File: src/rtl/mdu_pkg.sv
// Shared types and small helpers for the iterative multiply/divide unit.
package mdu_pkg;

  typedef enum logic [2:0] {
    MDU_MULT  = 3'd0,
    MDU_MULTU = 3'd1,
    MDU_DIV   = 3'd2,
    MDU_DIVU  = 3'd3,
    MDU_MTHI  = 3'd4,
    MDU_MTLO  = 3'd5
  } mdu_op_t;

  typedef enum logic [1:0] {
    IDLE = 2'd0,
    RUN  = 2'd1,
    FIX  = 2'd2
  } mdu_state_t;

  // Operations that need the multi-cycle iteration.
  function automatic logic is_iter_op(input mdu_op_t op);
    return (op == MDU_MULT) || (op == MDU_MULTU) || (op == MDU_DIV) || (op == MDU_DIVU);
  endfunction

  // Operations whose operands are two's-complement.
  function automatic logic is_signed_op(input mdu_op_t op);
    return (op == MDU_MULT) || (op == MDU_DIV);
  endfunction

  // Division flavours (the rest of the iterative ops are multiplies).
  function automatic logic is_div_op(input mdu_op_t op);
    return (op == MDU_DIV) || (op == MDU_DIVU);
  endfunction

endpackage

File: src/rtl/mdu_step.sv
// One radix-2 iteration of the MDU datapath.
// Multiply: shift-add, multiplier in the low half, partial product in the high half.
// Divide: restoring shift-subtract, quotient grows in the low half, remainder in the high half.
module mdu_step
  import mdu_pkg::*;
#(
  parameter int WIDTH = 32
) (
  input  logic [2*WIDTH-1:0] acc_in,
  input  logic [WIDTH-1:0]   opnd,
  input  logic               is_div,
  output logic [2*WIDTH-1:0] acc_out
);

  logic [WIDTH:0] mul_sum;
  logic [WIDTH:0] rem_sh;
  logic [WIDTH:0] diff;

  // Compute the next accumulator for either a multiply or a divide step.
  always_comb begin
    mul_sum = {1'b0, acc_in[2*WIDTH-1:WIDTH]}
            + (acc_in[0] ? {1'b0, opnd} : {(WIDTH+1){1'b0}});
    // Remainder needs one extra bit: it is shifted before the trial subtract.
    rem_sh  = {acc_in[2*WIDTH-1:WIDTH], acc_in[WIDTH-1]};
    diff    = rem_sh - {1'b0, opnd};
    if (is_div) begin
      if (!diff[WIDTH]) begin
        acc_out = {diff[WIDTH-1:0], acc_in[WIDTH-2:0], 1'b1};
      end else begin
        acc_out = {rem_sh[WIDTH-1:0], acc_in[WIDTH-2:0], 1'b0};
      end
    end else begin
      acc_out = {mul_sum, acc_in[WIDTH-1:1]};
    end
  end

endmodule

File: src/rtl/mdu.sv
// Iterative multiply/divide unit with architectural HI/LO registers.
// MULT/MULTU/DIV/DIVU take WIDTH+1 cycles after acceptance; MTHI/MTLO complete at once.
module mdu
  import mdu_pkg::*;
#(
  parameter int WIDTH = 32
) (
  input  logic             clk,
  input  logic             rst_n,
  input  logic             start,
  input  mdu_op_t          op,
  input  logic [WIDTH-1:0] a,
  input  logic [WIDTH-1:0] b,
  input  logic             flush,
  output logic             ready,
  output logic             busy,
  output logic             done,
  output logic             div_by_zero,
  output logic [WIDTH-1:0] hi,
  output logic [WIDTH-1:0] lo
);

  localparam int CNT_W = $clog2(WIDTH + 1);

  mdu_state_t         state;
  logic [CNT_W-1:0]   count;
  logic [2*WIDTH-1:0] acc;
  logic [WIDTH-1:0]   opnd;
  logic [WIDTH-1:0]   a_raw;
  logic               op_is_div;
  logic               neg_lo;
  logic               neg_hi;
  logic               dz;

  logic               a_neg;
  logic               b_neg;
  logic [WIDTH-1:0]   a_mag;
  logic [WIDTH-1:0]   b_mag;
  logic [2*WIDTH-1:0] acc_next;
  logic [2*WIDTH-1:0] prod_neg;
  logic [WIDTH-1:0]   fix_hi;
  logic [WIDTH-1:0]   fix_lo;

  assign ready = (state == IDLE);
  assign busy  = (state != IDLE);

  // Operand magnitudes and signs, taken from the live inputs at acceptance.
  always_comb begin
    a_neg = is_signed_op(op) & a[WIDTH-1];
    b_neg = is_signed_op(op) & b[WIDTH-1];
    a_mag = a_neg ? ({WIDTH{1'b0}} - a) : a;
    b_mag = b_neg ? ({WIDTH{1'b0}} - b) : b;
  end

  mdu_step #(
    .WIDTH (WIDTH)
  ) u_step (
    .acc_in  (acc),
    .opnd    (opnd),
    .is_div  (op_is_div),
    .acc_out (acc_next)
  );

  // Final sign correction and the divide-by-zero result pattern.
  always_comb begin
    prod_neg = {(2*WIDTH){1'b0}} - acc;
    if (dz) begin
      fix_hi = a_raw;
      fix_lo = {WIDTH{1'b1}};
    end else if (op_is_div) begin
      fix_lo = neg_lo ? ({WIDTH{1'b0}} - acc[WIDTH-1:0]) : acc[WIDTH-1:0];
      fix_hi = neg_hi ? ({WIDTH{1'b0}} - acc[2*WIDTH-1:WIDTH]) : acc[2*WIDTH-1:WIDTH];
    end else if (neg_lo) begin
      fix_hi = prod_neg[2*WIDTH-1:WIDTH];
      fix_lo = prod_neg[WIDTH-1:0];
    end else begin
      fix_hi = acc[2*WIDTH-1:WIDTH];
      fix_lo = acc[WIDTH-1:0];
    end
  end

  // Control FSM, iteration state and the HI/LO/done output registers.
  always_ff @(posedge clk) begin
    if (!rst_n) begin
      state       <= IDLE;
      count       <= {CNT_W{1'b0}};
      acc         <= {(2*WIDTH){1'b0}};
      opnd        <= {WIDTH{1'b0}};
      a_raw       <= {WIDTH{1'b0}};
      op_is_div   <= 1'b0;
      neg_lo      <= 1'b0;
      neg_hi      <= 1'b0;
      dz          <= 1'b0;
      hi          <= {WIDTH{1'b0}};
      lo          <= {WIDTH{1'b0}};
      done        <= 1'b0;
      div_by_zero <= 1'b0;
    end else begin
      done        <= 1'b0;
      div_by_zero <= 1'b0;
      case (state)
        IDLE: begin
          if (start && !flush) begin
            case (op)
              MDU_MULT, MDU_MULTU: begin
                acc       <= {{WIDTH{1'b0}}, b_mag};
                opnd      <= a_mag;
                a_raw     <= a;
                op_is_div <= 1'b0;
                neg_lo    <= a_neg ^ b_neg;
                neg_hi    <= a_neg ^ b_neg;
                dz        <= 1'b0;
                count     <= {CNT_W{1'b0}};
                state     <= RUN;
              end
              MDU_DIV, MDU_DIVU: begin
                acc       <= {{WIDTH{1'b0}}, a_mag};
                opnd      <= b_mag;
                a_raw     <= a;
                op_is_div <= 1'b1;
                // Quotient sign from both operands, remainder follows the dividend.
                neg_lo    <= a_neg ^ b_neg;
                neg_hi    <= a_neg;
                dz        <= (b == {WIDTH{1'b0}});
                count     <= {CNT_W{1'b0}};
                state     <= RUN;
              end
              MDU_MTHI: begin
                hi   <= a;
                done <= 1'b1;
              end
              MDU_MTLO: begin
                lo   <= a;
                done <= 1'b1;
              end
              default: begin
              end
            endcase
          end
        end
        RUN: begin
          if (flush) begin
            state <= IDLE;
          end else begin
            acc   <= acc_next;
            count <= count + CNT_W'(1);
            if (count == CNT_W'(WIDTH - 1)) begin
              state <= FIX;
            end
          end
        end
        FIX: begin
          if (!flush) begin
            hi          <= fix_hi;
            lo          <= fix_lo;
            done        <= 1'b1;
            div_by_zero <= dz;
          end
          state <= IDLE;
        end
        default: begin
          state <= IDLE;
        end
      endcase
    end
  end

endmodule

File: config.mk
export PLATFORM = asap7
export DESIGN_NAME = mdu
export DESIGN_NICKNAME = d
export VERILOG_FILES = /design/src/rtl/mdu_pkg.sv /design/src/rtl/mdu_step.sv /design/src/rtl/mdu.sv
export SDC_FILE = /design/constraint.sdc
export NUM_CORES = 1
export LEC_CHECK = 0
export BUFFER_PORTS_ARGS = -buffer_cell BUFx2_ASAP7_75t_R
export CORE_ASPECT_RATIO = 1.5
export CORE_MARGIN = 2
export CORE_UTILIZATION = 25
export CORNER = BC
export DETAILED_ROUTE_END_ITERATION = 10
export GPL_TIMING_DRIVEN = 1
export PLACE_DENSITY = 0.42
export SYNTH_ARGS = -nofsm -noshare
export SYNTH_HDL_FRONTEND = slang
export SYNTH_HIERARCHICAL = 1
export SYNTH_MINIMUM_KEEP_SIZE = 0
export SYNTH_SLANG_ARGS = --single-unit
export TNS_END_PERCENT = 5
File: constraint.sdc
# times in ps, capacitances in fF
create_clock -name clk -period 490 [get_ports clk]
set_clock_uncertainty 5 [all_clocks]
set_input_delay 0 -clock clk [delete_from_list [all_inputs] [get_ports clk]]
set_output_delay 0 -clock clk [all_outputs]
set_load 1 [all_outputs]
==> impl_metrics.yaml, run 1 <==
yosys:
  syn_area_um2: 321
  async_flop_share_pct: 0
  synthCells: 2806
  ys_ff_latch: 206
  synth.distinct_cells: 49
  synth_flop_cell: "DFFHQNx1"
  yosys_warnings: 33
  synth_nets: 2879
  syn_avg_cell_area_um2: 0.114
  ys_seq_area_share_pct: 18.7
setup_path:
  reg2regPathDepth: 15
  cp-startpoint: "acc[0]"
  worstSetupEndpointType: "register"
  crit_fanout: 47
  cp.arrival_ps: 504
  worstReg2RegStart: "acc[0]"
  worstSetupPathType: "register to register"
  required_ps: 535
  crit_path_start_kind: "register"
clocking:
  numClockSinks: 206
  numCtsBuffers: 14
  clockBufferDepth: 3
  cts_setup_buffers: 0
  cts.clk_slew.worst_paths_ps: 14
  hold_buffers: 218
  clk_latency_ps: 61
  h-tree-depth: 1
  clockRootBuffer: "BUFx16f"
  post_cts_resized: 0
  cts_tree: "done"
detailed_routing:
  finalWirelength_mm: 12.7
  m4_length_um: 577
  wire_per_inst_um: 3.68
  m2Wirelength_mm: 4.59
  wl_m3_mm: 7.07
  drtPass1Iterations: 5
  antenna_left: 0
  drt_iter0_markers: 589
  viasPerCell: 8.13
  vias: 27954
  drc: 0
global_routing:
  use_m4_pct: 1.07
  grt_max_degree: 94
  use_m2_pct: 18.1
  m3_usage_pct: 21.9
  grt_pass1_vias: 24137
  busiest_layer: "M3"
  overflow: 0
  grt.total_usage_pct: 9.05
  grt_pass1_wl_mm: 17.3
power_and_ir_drop:
  p_sw_w: 0.000661
  seqPwrFrac_pct: 32.1
  p_clk_share_pct: 34.1
  p_int_w: 0.00147
  combinationalPowerShare_pct: 33.8
  p_leak_nw: 268
  fin_total_pwr_w: 0.00213
  irDropWorstVdd_mv: 3.32
  switching_share_pct: 31.1
  power.density_mw_per_mm2: 5980
hold_path:
  min_delay_path_depth: 5
  min-delay-path-class: "input pin to register"
  holdCritStartpoint: "a[26]"
floorplan:
  die_w_um: 33.3
  die_height_um: 47.9
  rows: 161
  die_area_mm2: 0.00159
  initial_utilization_pct: 25.3
  pin_count: 139
  core_mm2: 0.00127
placed_design:
  io_buffers: 138
  hpwl_mm: 9.64
  place_congestion: 0.599
layout:
  areaGrowthSynthToFinish_pct: 11.0
  layout.nets: 3099
  final_util_pct: 28.1
  drive_above_1_share_pct: 48.6
  n_antenna_cell: 0
sta:
  setup_viol_count_final: 0
  hold_ws_ps: 7.03
  max_freq_mhz: 2180
  finalSetupTns_ps: 0
  final_max_slew_viol_count: 0
  min_period_ps: 459
  hold_violations: 0
  finalCritPeriodShare_pct: 93.7
  rsz0062_at_grt: "no"
  tightest_slew_ps: 223
  slew_headroom_pct: 30.4
run_status:
  status: "complete, no violations"
flow_run:
  drv_cap: 0
## power by group through the flow
stage,clock network [W],registers [W],logic [W]
after global routing,0.000746,0.000684,0.000741
after global placement,0,0.000705,0.000673
after detailed placement,0,0.000704,0.000672
after floorplan,0,0.000701,0.000553
after CTS,0.000730,0.000684,0.000716
final,0.000727,0.000683,0.000719
## worst paths after layout
path / endpoint / slack, ps
setup / recovery: acc[61] / 31
hold / removal: hi[26] / 7
setup reg to reg: acc[61] / 31
hold reg to reg: lo[18] / 36
## flip-flops by register name, indices dropped and copies added (netlist names)
name / cells
lo: 32
op_is_div: 1
neg_lo: 1
div_by_zero: 1
neg_hi: 1
done: 1
dz: 1
a_raw: 32
count: 6
opnd: 32
acc: 64
state: 2
hi: 32
## cells by family after synthesis
family,count (synthesis),share of synthesized area (%)
AOI/OAI and AO/OA,836,29.4
xor gates and xnor gates,263,13.2
adders and majority gates,39,1.64
buffers and inverters,484,8.80
DFF,206,18.7
and+or+nand+nor,978,28.2
## routing by layer
layer	vias up	part of all wire, %
M6	0	0
M2	16268	36
M7	-	0
M1	10287	-
M5	0	3.2
M3	1255	56
M4	144	4.6
## worst max-delay path, stage by stage (launching register included)
cell and delay [ps]:
DFFHQNx2 54, INVx2 20, BUFx6f 21, BUFx6f 27, AND2x2 38, AND3x1 17
OR3x1 28, AO21x1 22, AO221x1 24, AOI211x1 12, NOR2x1 16, AO222x2 33
XOR2x2 25, OA22x2 16, AND3x1 17, OA21x2 16
## layout by cell type, fill, tap and decap left out, types with 16 or more instances in the layout
master / Yosys / routed
BUFx3: 8 / 65
OA21x2: 202 / 202
AO22x1: 25 / 25
XNOR2x2: 206 / 206
BUFx2: 208 / 355
NAND2x1: 148 / 148
AND2x2: 291 / 291
AOI21x1: 28 / 28
OR2x2: 49 / 49
INVx1: 257 / 255
AND4x1: 81 / 81
OAI21x1: 36 / 36
XOR2x2: 41 / 41
AND3x1: 139 / 139
OR3x1: 93 / 93
DFFHQNx1: 206 / 205
NOR2x1: 64 / 64
XNOR2x1: 16 / 16
MAJx2: 37 / 37
AO21x1: 253 / 253
OA22x2: 16 / 16
OR4x1: 43 / 42
AND5x1: 33 / 33
AO32x1: 53 / 53
AO31x2: 17 / 17
OA211x2: 120 / 120
AO221x1: 31 / 31
## cell usage after synthesis (all sizes together), types with 6 or more instances
master  count  share of area, %
AND2      301               8.4
INV       262               3.6
AO21      254               6.9
BUF       222               5.2
XNOR2     222                11
DFFHQN    206                19
OA21      202               6.4
NAND2     149               4.1
AND3      139               3.8
OA211     120               4.4
OR3        94               2.6
AND4       81               2.6
NOR2       64               1.7
AO32       53               1.9
OR2        49               1.3
OR4        43               1.4
XOR2       41               2.0
MAJ        37               1.5
OAI21      36               1.3
AND5       34               1.3
AO221      31               1.4
AOI21      28               1.0
AO22       25               1.0
AO31       17               1.2
OA22       16              0.73
OAI22      13              0.59
OR5        12              0.44
AOI221      9              0.57
OA31        8              0.55
NAND3       7              0.35
AO222       6              0.33
## metrics by stage
stage	cell area (um^2)	setup slack, ps	std cells
finish	356	30.9	3437
global route	356	35.3	3437
floorplan	321	1.56	2806
CTS	356	63.3	3437
global placement	332	60.5	3195
detailed placement	332	58.1	3195
## final cells by class
type / instances / area (um^2)
fillers: 6217 / 911
multi-input cells: 2116 / 233
flip-flops and latches: 206 / 60.1
repair buffers: 426 / 32.4
well taps: 403 / 11.8
inverters: 262 / 11.6
clock buffers: 20 / 7.35
clock inverters: 4 / 0.365
Power figures use the tool's default switching activity.
==> run 2, diff against run 1 <==
==> constraint.sdc (replaced) <==
# times in ps, capacitances in fF
create_clock -name clk -period 490 [get_ports clk]
set_clock_uncertainty 5 [all_clocks]
set_input_delay 73.5 -clock clk [delete_from_list [all_inputs] [get_ports clk]]
set_output_delay 73.5 -clock clk [all_outputs]
set_load 1 [all_outputs]
==> run 2 against run 1 <==
  * Register-to-register slack improved by 30 ps
  * Wire length fell by 3.2%
  * Largest power group is now registers
  * Combinational power fell by 5.8%
  * Sequential share of layout area rose by 0.80 points
  * Utilization fell by 1.3 points
  * Sequential cell count did not move
  * Largest cell class unchanged
  * Clock power fell by 6.1%
  * Clock-buffer cell count fell by 2
  * Worst hold slack improved by 23 ps
  * Critical path type unchanged
==> impl_metrics.yaml, run 2 (synthesis results as in run 1) <==
layout:
  mostFrequentLayoutCells: "AND2x2 (291), INVx1 (255), AO21x1 (253), XNOR2x2 (206), DFFHQNx1 (205)"
  largest_reg_flops: 64
  seq_area_um2: 60.1
  drive_above_1_share_pct: 44.7
  layout.nets: 2886
  top_register: "acc"
  final_common_cell: "AND2x2"
  stdcell_count: 3222
  n_antenna_cell: 0
  fillers: 6044
  areaGrowthSynthToFinish_pct: 5.95
  multi_input_area_um2: 233
  final_util_pct: 26.8
detailed_routing:
  drtPass1Iterations: 5
  viasPerCell: 8.32
  finalWirelength_mm: 12.2
  antenna_left: 0
  drc: 0
  vias: 26809
  drt_iter0_markers: 560
  wire_per_inst_um: 3.80
clocking:
  hold_buffers: 0
  clockRootBuffer: "BUFx16f"
  cts_tree: "done"
  numClockSinks: 206
  cts.clk_slew.worst_paths_ps: 22
  clk_latency_ps: 63
  clockBufferDepth: 3
  post_cts_resized: 0
  h-tree-depth: 1
  numCtsBuffers: 13
  cts_setup_buffers: 0
sta:
  slew_headroom_pct: 26.8
  min_period_ps: 429
  tightest_slew_ps: 234
  rsz0062_at_grt: "no"
  max_freq_mhz: 2330
  final_max_slew_viol_count: 0
  finalCritPeriodShare_pct: 87.5
  setup_viol_count_final: 0
  finalSetupTns_ps: 0
  hold_violations: 0
hold_path:
  min_delay_path_depth: 2
  min-delay-path-class: "input pin to register"
floorplan:
  rows: 161
  initial_utilization_pct: 25.3
  die_height_um: 47.9
  die_area_mm2: 0.00159
  pin_count: 139
  die_w_um: 33.3
  core_mm2: 0.00127
setup_path:
  worstSetupPathType: "register to register"
  reg2regPathDepth: 15
  cp.arrival_ps: 477
  crit_path_start_kind: "register"
  slowest_delay_ps: 58
  cpMaxStageDelayCell: "DFFHQNx1"
  required_ps: 538
  worstSetupEndpointType: "register"
  crit_path_cell_trace: "INVx1, INVx1, FAx1, OA221x2, AO221x1, OA31x2, OA22x2, AO221x1, AO222x2, AO21x1, AO21x1, XNOR2x2, OA211x2, AND3x1, OA21x2"
  path_buf_inv: 2
  path_depth: 15
  crit_fanout: 8
  path_delay_family: "compound AO/OA/AOI/OAI gates"
global_routing:
  grt.total_usage_pct: 8.78
  grt_pass1_wl_mm: 16.7
  grt_max_degree: 72
  overflow: 0
  grt_pass1_vias: 23201
placed_design:
  hpwl_mm: 9.74
  place_congestion: 0.584
  io_buffers: 138
  placed_cells: 3201
flow_run:
  drv_cap: 0
power_and_ir_drop:
  irDropWorstVdd_mv: 3.36
  p_leak_nw: 257
  fin_total_pwr_w: 0.00204
  power.density_mw_per_mm2: 6010
run_status:
  status: "complete, no violations"
run 2: cell count changes in the layout (fill, tap and decap cells not counted):
cell,change
BUFx2,-218
BUFx24,-1
INVx6,-1
INVx8,+1
BUFx3,+9
INVx5,-1
BUFx4f,-1
BUFx6f,-3
run 2: layout make-up:
type                    count  area share, %
well taps                 403           3.46
repair buffers            214           4.97
flip-flops and latches    206           17.7
multi-input cells        2116           68.4
clock buffers              18           2.00
clock inverters             3         0.0858
inverters                 262           3.40
run 2: stage by stage:
step / cell area, um^2 / worst slack [ps] / hold WS, ps
2_1_floorplan: 321 / 1.56 / 34.0
3_3_place_gp: 333 / 61.4 / 36.5
3_5_place_dp: 333 / 61.0 / 36.9
4_1_cts: 340 / 66.7 / 24.7
5_1_grt: 340 / 54.0 / 28.4
6_report: 340 / 61.1 / 30.4
run 2: layer usage:
layer	global-route usage (%)	wire (um)	up-vias	share of wire [%]
M7	0	0	-	0
M6	0	0	0	0
M5	1.43	262	0	2.1
M4	0.912	496	124	4.0
M3	21.5	6910	1079	56
M2	17.9	4580	15751	37
M1	-	-	9855	-
run 2: power by group:
part | switching [W] | leakage (nW) | total, W | internal, W
Clock | 0.000264 | 7.23 | 0.000683 | 0.000419
Sequential | 0.0000191 | 33.9 | 0.000683 | 0.000663
Combinational | 0.000355 | 216 | 0.000677 | 0.000322
Total | 0.000638 | 257 | 0.00204 | 0.00140
run 2: worst paths after layout:
check	startpoint	end	slack, ps
worst max register to register	acc[33]	acc[49]	61
worst min register to register	hi[17]	hi[17]	37
worst min-delay path	a[18]	a_raw[18]	30
worst max-delay path	acc[33]	acc[49]	61
run 2: worst reg2reg max path: cells and delay by family, from the launching register on:
kind,cells,stage delay [ps]
compound gates,10,236
flops,1,58
buf+inv,2,55
fa+ha+maj,1,31
xor+xnor,1,21
simple gates,1,18
==> run 3, diff against run 2 <==
--- a/config.mk
+++ b/config.mk
@@ -13,6 +13,7 @@
 export DETAILED_ROUTE_END_ITERATION = 10
 export GPL_TIMING_DRIVEN = 1
 export PLACE_DENSITY = 0.42
+export REMOVE_ABC_BUFFERS = 1
 export SYNTH_ARGS = -nofsm -noshare
 export SYNTH_HDL_FRONTEND = slang
 export SYNTH_HIERARCHICAL = 1
==> run 3 against run 2 <==
  * Sequential power about the same
  * Maximum frequency is 3.3% lower
  * Worst setup slack got worse by 15 ps
  * Critical path depth is 1 lower
  * Worst hold slack improved by 5.7 ps
  * Via count shrank 0.78%
  * Register-to-register slack got worse by 15 ps
  * Sequential share of layout area about the same
  * Design area shrank 0.29%
  * Non-clock buffer count shrank 6
  * Cell count shrank 0.25%
  * Critical endpoint is now acc[62]
  * Largest cell class unchanged
==> impl_metrics.yaml, run 3 (synthesis results as in run 1) <==
setup_path:
  worstSetupPathType: "register to register"
  worstSetupEndpointType: "register"
  crit_path_start_kind: "register"
  required_ps: 538
  r2r_setup_slack_ps: 46
  cp.arrival_ps: 492
  crit_fanout: 77
run_status:
  status: "complete, no violations"
layout:
  multi_input_area_um2: 233
  design_area_um2: 339
  drive_above_1_share_pct: 44.5
  top_register: "acc"
  seq_area_um2: 60.1
  layout.nets: 2879
  final_util_pct: 26.7
  final_common_cell: "AND2x2"
  areaGrowthSynthToFinish_pct: 5.64
  n_antenna_cell: 0
  largest_reg_flops: 64
  mostFrequentLayoutCells: "AND2x2 (291), INVx1 (255), AO21x1 (253), XNOR2x2 (206), DFFHQNx1 (206)"
  fillers: 6043
sta:
  min_period_ps: 444
  setup_viol_count_final: 0
  finalSetupTns_ps: 0
  max_freq_mhz: 2250
  final_max_slew_viol_count: 0
  rsz0062_at_grt: "no"
  tightest_slew_ps: 256
  finalCritPeriodShare_pct: 90.5
  slew_headroom_pct: 20.2
  hold_violations: 0
detailed_routing:
  antenna_left: 0
  vias: 26601
  wire_per_inst_um: 3.77
  finalWirelength_mm: 12.1
  viasPerCell: 8.28
  drtPass1Iterations: 5
  drt_iter0_markers: 583
  drc: 0
clocking:
  cts_setup_buffers: 0
  clockBufferDepth: 3
  post_cts_resized: 0
  clockRootBuffer: "BUFx16f"
  h-tree-depth: 1
  cts.clk_slew.worst_paths_ps: 18
  clk_latency_ps: 63
  cts_tree: "done"
  numCtsBuffers: 12
  hold_buffers: 0
  numClockSinks: 206
power_and_ir_drop:
  power.density_mw_per_mm2: 5870
  fin_total_pwr_w: 0.00199
  p_leak_nw: 257
  irDropWorstVdd_mv: 2.83
global_routing:
  grt.total_usage_pct: 8.69
  grt_max_degree: 78
  grt_pass1_vias: 23351
  overflow: 0
  grt_pass1_wl_mm: 16.6
placed_design:
  place_congestion: 0.620
  io_buffers: 138
  place_area_um2: 333
  hpwl_mm: 9.68
floorplan:
  die_area_mm2: 0.00159
  initial_utilization_pct: 25.3
  die_height_um: 47.9
  rows: 161
  die_w_um: 33.3
  core_mm2: 0.00127
  pin_count: 139
hold_path:
  min-delay-path-class: "input pin to register"
flow_run:
  drv_cap: 0
## run 3: cell type report
type / instances / area share [%]
Multi-Input combinational cell: 2116 / 68.6
Sequential cell: 206 / 17.7
Timing Repair Buffer: 208 / 4.90
Tap cell: 403 / 3.47
Inverter: 262 / 3.41
Clock buffer: 18 / 1.86
Clock inverter: 1 / 0.0301
## run 3: final timing paths
| path | from | endpoint | cells past startpoint |
|---|---|---|---|
| max reg2reg | acc[0] | acc[62] | 14 |
| min reg2reg | lo[18] | lo[18] | 1 |
| max | acc[0] | acc[62] | 14 |
| min | a[17] | hi[17] | 3 |
## run 3: power breakdown
| group | switching, W | internal [W] |
|---|---|---|
| clock | 0.000254 | 0.000383 |
| combinational | 0.000349 | 0.000321 |
| sequential | 0.0000198 | 0.000663 |
| total | 0.000623 | 0.00137 |
## run 3: per-layer routing
metal / GRT usage [%] / routed length, um / vias up
M3: 20.9 / 6690 / 1025
M5: 2.10 / 426 / 0
M1: - / - / 9845
M2: 17.1 / 4380 / 15583
M6: 0 / 0 / 0
M4: 1.34 / 615 / 148
M7: 0 / 0 / -
## run 3: stage by stage
step / std cells / hold WS (ps) / worst slack [ps]
global placement: 3195 / 35.4 / 66.2
CTS: 3214 / 30.2 / 69.9
detailed placement: 3195 / 35.9 / 64.2
floorplan: 2584 / 34.0 / -125
finish: 3214 / 36.0 / 46.3
global route: 3214 / 31.9 / 49.3
## run 3: critical path: stages, from the launching register on
cell and delay [ps]:
DFFHQNx1 55, INVx2 22, BUFx6f 26, NAND2x1 44, XNOR2x2 29, AO32x1 25, MAJx2 20, AOI211x1 15
OA22x2 23, NAND2x1 12, AO32x1 21, XNOR2x2 26, AOI21x1 8, AND3x1 20, OA21x2 16
